File: config.mk
export PLATFORM = ihp-sg13g2
export DESIGN_NAME = nw_seq_loader
export DESIGN_NICKNAME = d
export VERILOG_FILES = /design/src/rtl/nw_pkg.sv /design/src/rtl/nw_char_decode.sv /design/src/rtl/nw_seq_loader.sv
export SDC_FILE = /design/constraint.sdc
export NUM_CORES = 1
export LEC_CHECK = 0
export BUFFER_PORTS_ARGS = -buffer_cell sg13g2_buf_2
export CAP_MARGIN = 20
export CORE_ASPECT_RATIO = 1.5
export CORE_MARGIN = 24
export CORE_UTILIZATION = 25
export DETAILED_ROUTE_END_ITERATION = 12
export PLACE_DENSITY_LB_ADDON = 0.3
export SLEW_MARGIN = 20
export SYNTH_ARGS = -nofsm -noshare
export SYNTH_HDL_FRONTEND = slang
export SYNTH_SLANG_ARGS = --single-unit
File: constraint.sdc
create_clock -name clk -period 3.87 [get_ports clk]
set_input_delay 0 -clock clk [delete_from_list [all_inputs] [get_ports clk]]
set_output_delay 0 -clock clk [all_outputs]
set_load 0.02 [all_outputs]
File: src/rtl/nw_pkg.sv
// Shared types for the Grid aligner front-end: nucleotide codes, loader states
// and the ASCII-to-code decode helper.
package nw_pkg;

  localparam int CWIDTH = 2;

  localparam logic [CWIDTH-1:0] NT_A = 2'b00;
  localparam logic [CWIDTH-1:0] NT_C = 2'b01;
  localparam logic [CWIDTH-1:0] NT_G = 2'b10;
  localparam logic [CWIDTH-1:0] NT_T = 2'b11;

  typedef enum logic [2:0] {
    IDLE    = 3'd0,
    LOAD_S1 = 3'd1,
    LOAD_S2 = 3'd2,
    RUN     = 3'd3,
    DONE    = 3'd4
  } state_t;

  // Returns {code, is_valid}; case-insensitive ACGT, anything else is invalid.
  function automatic logic [CWIDTH:0] decode_char(input logic [7:0] ch);
    case (ch)
      8'h41, 8'h61: return {NT_A, 1'b1};
      8'h43, 8'h63: return {NT_C, 1'b1};
      8'h47, 8'h67: return {NT_G, 1'b1};
      8'h54, 8'h74: return {NT_T, 1'b1};
      default:      return '0;
    endcase
  endfunction

endpackage

File: src/rtl/nw_char_decode.sv
// Combinational ASCII nucleotide decoder: byte in, 2-bit code plus valid flag out.
module nw_char_decode
  import nw_pkg::*;
(
  input  logic [7:0]        data,
  output logic [CWIDTH-1:0] code,
  output logic              is_valid
);

  logic [CWIDTH:0] dec;

  always_comb begin
    dec      = decode_char(data);
    code     = dec[CWIDTH:1];
    is_valid = dec[0];
  end

endmodule

File: src/rtl/nw_seq_loader.sv
// Loads two nucleotide sequences from a byte stream, runs the Grid and times it.
// Handshake: a byte transfers on a rising edge where in_valid && in_ready; in_ready is registered.
module nw_seq_loader
  import nw_pkg::*;
#(
  parameter int LENGTH   = 10,
  parameter int CNTWIDTH = 16,
  parameter int TIMEOUT  = 4*LENGTH+8
) (
  input  logic                     clk,
  input  logic                     reset,
  input  logic                     start,
  input  logic                     in_valid,
  input  logic [7:0]               in_data,
  output logic                     in_ready,
  output logic [LENGTH*CWIDTH-1:0] s1,
  output logic [LENGTH*CWIDTH-1:0] s2,
  output logic                     grid_reset,
  input  logic                     grid_valid,
  output logic                     done,
  output logic                     err,
  output logic [CNTWIDTH-1:0]      cycles,
  output state_t                   state
);

  localparam int IW = (LENGTH > 1) ? $clog2(LENGTH) : 1;
  localparam logic [CNTWIDTH-1:0] TIMEOUT_C = CNTWIDTH'(TIMEOUT);
  localparam logic [CNTWIDTH-1:0] CNT_MAX   = {CNTWIDTH{1'b1}};

  logic [IW-1:0]       idx;
  logic [CNTWIDTH-1:0] cnt;
  logic [CWIDTH-1:0]   code;
  logic                char_ok;
  logic                accept;
  logic                last_idx;
  int unsigned         slot;

  nw_char_decode u_decode (
    .data     (in_data),
    .code     (code),
    .is_valid (char_ok)
  );

  always_comb begin
    accept   = in_valid && in_ready;
    last_idx = (idx == IW'(LENGTH-1));
    // First character lands in the most significant slot.
    slot     = (LENGTH - 1) - int'(idx);
  end

  always_ff @(posedge clk or negedge reset) begin
    if (!reset) begin
      state      <= IDLE;
      in_ready   <= 1'b0;
      s1         <= '0;
      s2         <= '0;
      grid_reset <= 1'b1;
      done       <= 1'b0;
      err        <= 1'b0;
      cycles     <= '0;
      idx        <= '0;
      cnt        <= '0;
    end else begin
      case (state)
        IDLE, DONE: begin
          if (start) begin
            state      <= LOAD_S1;
            in_ready   <= 1'b1;
            grid_reset <= 1'b1;
            done       <= 1'b0;
            err        <= 1'b0;
            idx        <= '0;
          end
        end
        LOAD_S1, LOAD_S2: begin
          if (accept) begin
            if (!char_ok) begin
              err <= 1'b1;
            end else begin
              if (state == LOAD_S1) s1[slot*CWIDTH +: CWIDTH] <= code;
              else                  s2[slot*CWIDTH +: CWIDTH] <= code;
              if (last_idx) begin
                idx <= '0;
                if (state == LOAD_S1) begin
                  state <= LOAD_S2;
                end else begin
                  // Release the grid and start timing in the same edge.
                  state      <= RUN;
                  in_ready   <= 1'b0;
                  grid_reset <= 1'b0;
                  cnt        <= CNTWIDTH'(1);
                end
              end else begin
                idx <= idx + 1'b1;
              end
            end
          end
        end
        RUN: begin
          if (grid_valid) begin
            state  <= DONE;
            done   <= 1'b1;
            cycles <= cnt;
          end else if (cnt >= TIMEOUT_C) begin
            state  <= DONE;
            done   <= 1'b1;
            err    <= 1'b1;
            cycles <= TIMEOUT_C;
          end else if (cnt != CNT_MAX) begin
            cnt <= cnt + 1'b1;
          end
        end
        default: state <= IDLE;
      endcase
    end
  end

endmodule
* Word-level counts from Yosys, hierarchy flattened
Index checks and enable logic that the tools add are counted. Widths: inputs -> output; s select.
Word-level totals: bits of input ports 13, memory bits (read-only) 0, latch bits 0, output and inout port bits 63, RAM bits 0, logic and storage cells 105, bits in registers 83, memories kept 0
Operators by class: order comparisons 1, reduce and logical (&&, ||, !) cells 22, multiplexer cells 40, bitwise gates (word level) 1, shifts and indexed selects 2, divide/modulo/power cells 0, $mul 0, add/subtract/negate cells 4, equality and inequality tests 25
Operator list (count):
- $mux 16 | 9
- $eq 8x7->1 const B | 8
- $bwmux 20 | 2
- $neg 32->34 | 1
- $shift 2x34->20 const A | 1
- $shiftx 2x34->20 | 1
- $pmux 16 s2 | 1
- $mux 3 | 6
- $ne 2x2->1 const B | 9
- $add 16x1->16 const B | 1
- $ge 16x6->1 const B | 1
- $mux 4 | 4
- $ne 16x16->1 const B | 1
- $mux 1 | 12
- $pmux 3 s4 | 1
- $reduce_and 4->1 | 3
- $reduce_and 6->1 | 2
- $reduce_or 2->1 | 6
- $pmux 3 s3 | 1
- $pmux 4 s2 | 1
- $reduce_and 8->1 | 1
- $reduce_bool 2->1 | 4
- $eq 3x2->1 const B | 2
- $reduce_and 5->1 | 1
- 15 further kinds | 16

* Longest topological paths before layout
depth in word-level cells 6, mapped depth 8, mapped depth without buffers 5

* Cells and area by module
From an unflattened synthesis, not the netlist that was laid out.
Second synthesis, totals: cells, all modules 364, area total of the unflattened synthesis 6991.9 um^2
Modules (own cells, without submodules):
- nw_seq_loader | area each 6857.6 um^2, seq. area each 4066.1 um^2, cells an instance 351, instances 1
- nw_char_decode | area each 134.3 um^2, seq. area each 0.0 um^2, cells an instance 13, instances 1

* Least setup slack after synthesis
OpenSTA, ideal clock, no wires.
path kind register to register, start register state[1], end register s2[8], buffers on the path 1, arrival 1.165 ns, setup slack 2.586 ns, stages on the path, launching flop included 7, data required time 3.751 ns, cell sequence dfrbpq_1 -> buf_4 -> nand2b_1 -> or3_1 -> nor4_2 -> nand2_2 -> mux2_1
On the way: longest elaborated chain between the ends 3, elaborated cells on any way between the ends 5
Ends and longest elaborated chain:
- start: declaration | line nw_seq_loader.sv:23 | output state_t state
- start signal: assignment | line nw_seq_loader.sv:53 | state <= IDLE;
- start signal: assignment | line nw_seq_loader.sv:67 | state <= LOAD_S1;
- start signal: assignment | line nw_seq_loader.sv:85 | state <= LOAD_S2;
- $eq 3x1->1 or $eq 3x2->1 (tied branches) | line nw_seq_loader.sv:64, nw_seq_loader.sv:80
- $reduce_or 2->1 or $not 1->1 (tied branches)
- $reduce_and 4->1 (no line) *
- end signal: indexed assignment | line nw_seq_loader.sv:81 | else s2[slot*CWIDTH +: CWIDTH] <= code;
- end: declaration | line nw_seq_loader.sv:17 | output logic [LENGTH*CWIDTH-1:0] s2,
Every way passes the cells marked *; elsewhere a longest branch is shown, timed or not. A chain may end at the register's enable or synchronous reset.

* Worst setup path in the final report
start register idx[0], end register cnt[4]
On the way: longest elaborated chain between the ends 3
Ends and longest elaborated chain:
- start: declaration | line nw_seq_loader.sv:30 | logic [IW-1:0] idx;
- start signal: assignment | line nw_seq_loader.sv:94 | idx <= idx + 1'b1;
- $eq 4x4->1 | line nw_seq_loader.sv:46 | last_idx = (idx == IW'(LENGTH-1));
- $ne 2x2->1 (no line)
- $reduce_and 8->1 (no line)
- end signal: assignment | line nw_seq_loader.sv:110 | cnt <= cnt + 1'b1;
- end: declaration | line nw_seq_loader.sv:31 | logic [CNTWIDTH-1:0] cnt;
Every way passes these cells.

==> reports/qor.csv <==
metric;value;unit
run_status;finished with violations;
violations;max-fanout violations;
synth_top_area_share;59.5;%
post_drt_wl_per_cell;31.4;um
syn_avg_cell_area;20.2;um2
postCtsResizedCells;0;
maxSlewHeadroom;81.6;%
grt_use_total;4.41;%
ys_top_cells_by_area;dfrbpq_1 59%, mux2_1 12%, a22oi_1 3.5%, inv_1 2.7%, nand2_1 2.7%;
cpMaxStageDelayCell;dfrbpq_1;
overflow;0;
fin_setup_tns;0;ns
drt_wl_total;14500;um
place_hpwl;11400;um
placed_area;7600;um2
grt_max_degree;17;
crit_chain;nor2b_2, nand4_1, o21ai_1, buf_1, buf_1, nand4_1, mux2_1;
ios;76;
area_growth;23.8;%
synth_nets;351;
busiest_layer;Metal2;
cts_tree;built;
fanout_violations;1;
p_per_area;247;nW/um2
grt_pass1_wl;22000;um
synth_common_cells;83 x dfrbpq_1, 45 x mux2_1, 34 x inv_1, 25 x nand2_1, 22 x a22oi_1;
worst_slew_pin_slew;0.461;ns
ir_drop;0.00342;V
nets;463;
postSynthCellCount;338;
yosysTopAreaCell;dfrbpq_1;
end_kind;flip-flop;
setup_viol;0;
drv_slew;0;
use_metal4;0.0786;%
leakage;1.18;uW
synthMostInstantiatedCell;dfrbpq_1;
rsz0062_at_grt;false;
taps;0;
cap_violations;0;
placementRows;52;
avgViaCountPerCell;6.23;
synth.yosys.seq_area_share;59.5;%
htreeDepth;4;
numCtsBuffers;17;
slowest_delay;0.25;ns
antenna_cells;0;
ant_nets;0;
drive_gt1_share;22.6;%
die_w;183;um
start_kind;flip-flop;
yosys_warnings;1;
ys_types;30;
cts_setup_buffers;0;
finClkSkew;0.00494;ns
grt_pass1_vias;3067;
ys_seq_elements;83;
die_y;251;um
place.gp.congestion;0.528;
nFillCells;1748;
clk_pin_slew_worst_paths;0.03;ns
route.detailed.drc;0;
root_buffer;buf_8;
hold_viol_final;0;
use_metal3;6.72;%
coreArea;26500;um2
crit_fanout;8;
clk_latency;0.30;ns
min_path_type;input pin to flip-flop;
routed-via-count;2872;
drt_iter0_markers;119;
criticalPathCategory;flip-flop to flip-flop;
portBuffers;74;
finalCritPeriodShare;46.8;%
grt_util_metal2;11.4;%
cts_max_path_buffers;2;
clock-sinks;83;
fin_area;8460;um2
synth_flop_cell;dfrbpq_1;
start_util;25.8;%
critPathBufInv;2;
critical_path_arrival;1.99;ns
worstPathRequired;4.04;ns
cp_top_family;simple AND/OR/NAND/NOR gates;
die_area;45900;um2
antenna_found_initial;0;
synth.cell_area;6840;um2
max_freq;0.552;GHz
fin_crit;1.81;ns
drtPass1Iterations;4;
==> power breakdown <==
| part | internal (uW) | switching [uW] | total [uW] |
|---|---|---|---|
| sequential | 1140 | 0 | 1140 |
| clock | 628 | 287 | 916 |
| combinational | 9.42 | 19.9 | 29.4 |
| total | 1780 | 307 | 2090 |
==> sequential cells by signal, summed over array words and instances (netlist names) <==
name        count
state           3
cycles         16
s2             20
s1             20
done            1
cnt            16
err             1
grid_reset      1
idx             4
in_ready        1
==> cells in the final DEF (no fill, tap or decap) <==
master	n
inv_1	47
o21ai_1	9
dfrbpq_1	83
xnor2_1	2
or3_1	2
nor2b_1	8
buf_8	1
and2_1	16
and4_1	1
nand3_1	7
nor4_2	6
nor2b_2	2
nand3b_1	3
nor2_1	9
a21oi_1	11
mux2_1	45
nand4_1	11
or2_1	3
nor3_1	4
buf_16	16
a22oi_1	22
nand2b_1	5
a221oi_1	1
a21o_1	4
nor4_1	4
nand2_1	25
dlygate4sd3_1	3
buf_1	29
or4_1	2
nand2_2	5
and3_1	1
buf_2	74
==> worst min-delay path, delay by kind of cell <==
| kind | cells | cell delay, ns |
|---|---|---|
| multiplexers | 1 | 0.13 |
| AND/OR/NAND/NOR | 1 | 0.09 |
| buffers and inverters | 2 | 0.11 |
==> per-layer routing <==
| layer | up-vias | wire [um] |
|---|---|---|
| Metal4 | 0 | 244 |
| Metal5 | - | 0 |
| Metal1 | 1481 | - |
| Metal2 | 1347 | 7800 |
| Metal3 | 44 | 6430 |
==> stage by stage <==
stage               hold WS [ns]  total power (uW)  worst slack [ns]  std cells  utilization [%]
floorplan                 0.0970              1160              2.59        338                -
global placement           0.229              1180              2.12        428             28.6
detailed placement         0.232              1180              2.09        428             28.6
CTS                       0.0635              2110              2.07        461             31.9
global route              0.0927              2140              1.94        461             31.9
finish                    0.0730              2090              2.06        461             31.9
==> repair_timing <==
| action | 4_1_cts | 5_1_grt |
|---|---|---|
| hold buffers | 3 | 0 |
| endpoints found under the setup margin | 0 | 0 |
| hold endpoints to repair | 5 | 0 |
==> layout make-up <==
class | count | area [um2] | area share [%]
multi-input combinational | 208 | 2460 | 29.1
inverter | 34 | 185 | 2.19
sequential | 83 | 4070 | 48.0
clock inverter | 13 | 70.8 | 0.836
clock buffer | 17 | 749 | 8.85
timing repair buffer | 106 | 931 | 11.0
==> cell families (layout without fill, tap and decap cells) <==
| family | after synthesis | after routing | share of synthesized area (%) |
|---|---|---|---|
| flops | 83 | 83 | 59.5 |
| mux | 45 | 45 | 11.9 |
| buf+inv | 47 | 170 | 4.51 |
| simple gates | 114 | 114 | 16.5 |
| xor+xnor | 2 | 2 | 0.425 |
| compound gates | 47 | 47 | 7.10 |
==> final timing paths <==
kind / start / end / depth (start not counted) / slack [ns]
min in group asynchronous: reset / cycles[11] / 2 / 0.28
hold / removal: in_data[2] / s1[9] / 4 / 0.07
max in group asynchronous: reset / s2[19] / 6 / 2.64
setup reg to reg: idx[0] / cnt[4] / 7 / 2.06
hold reg to reg: err / err / 2 / 0.29
setup / recovery: idx[0] / cnt[4] / 7 / 2.06
(Power assumes the default switching activity.)
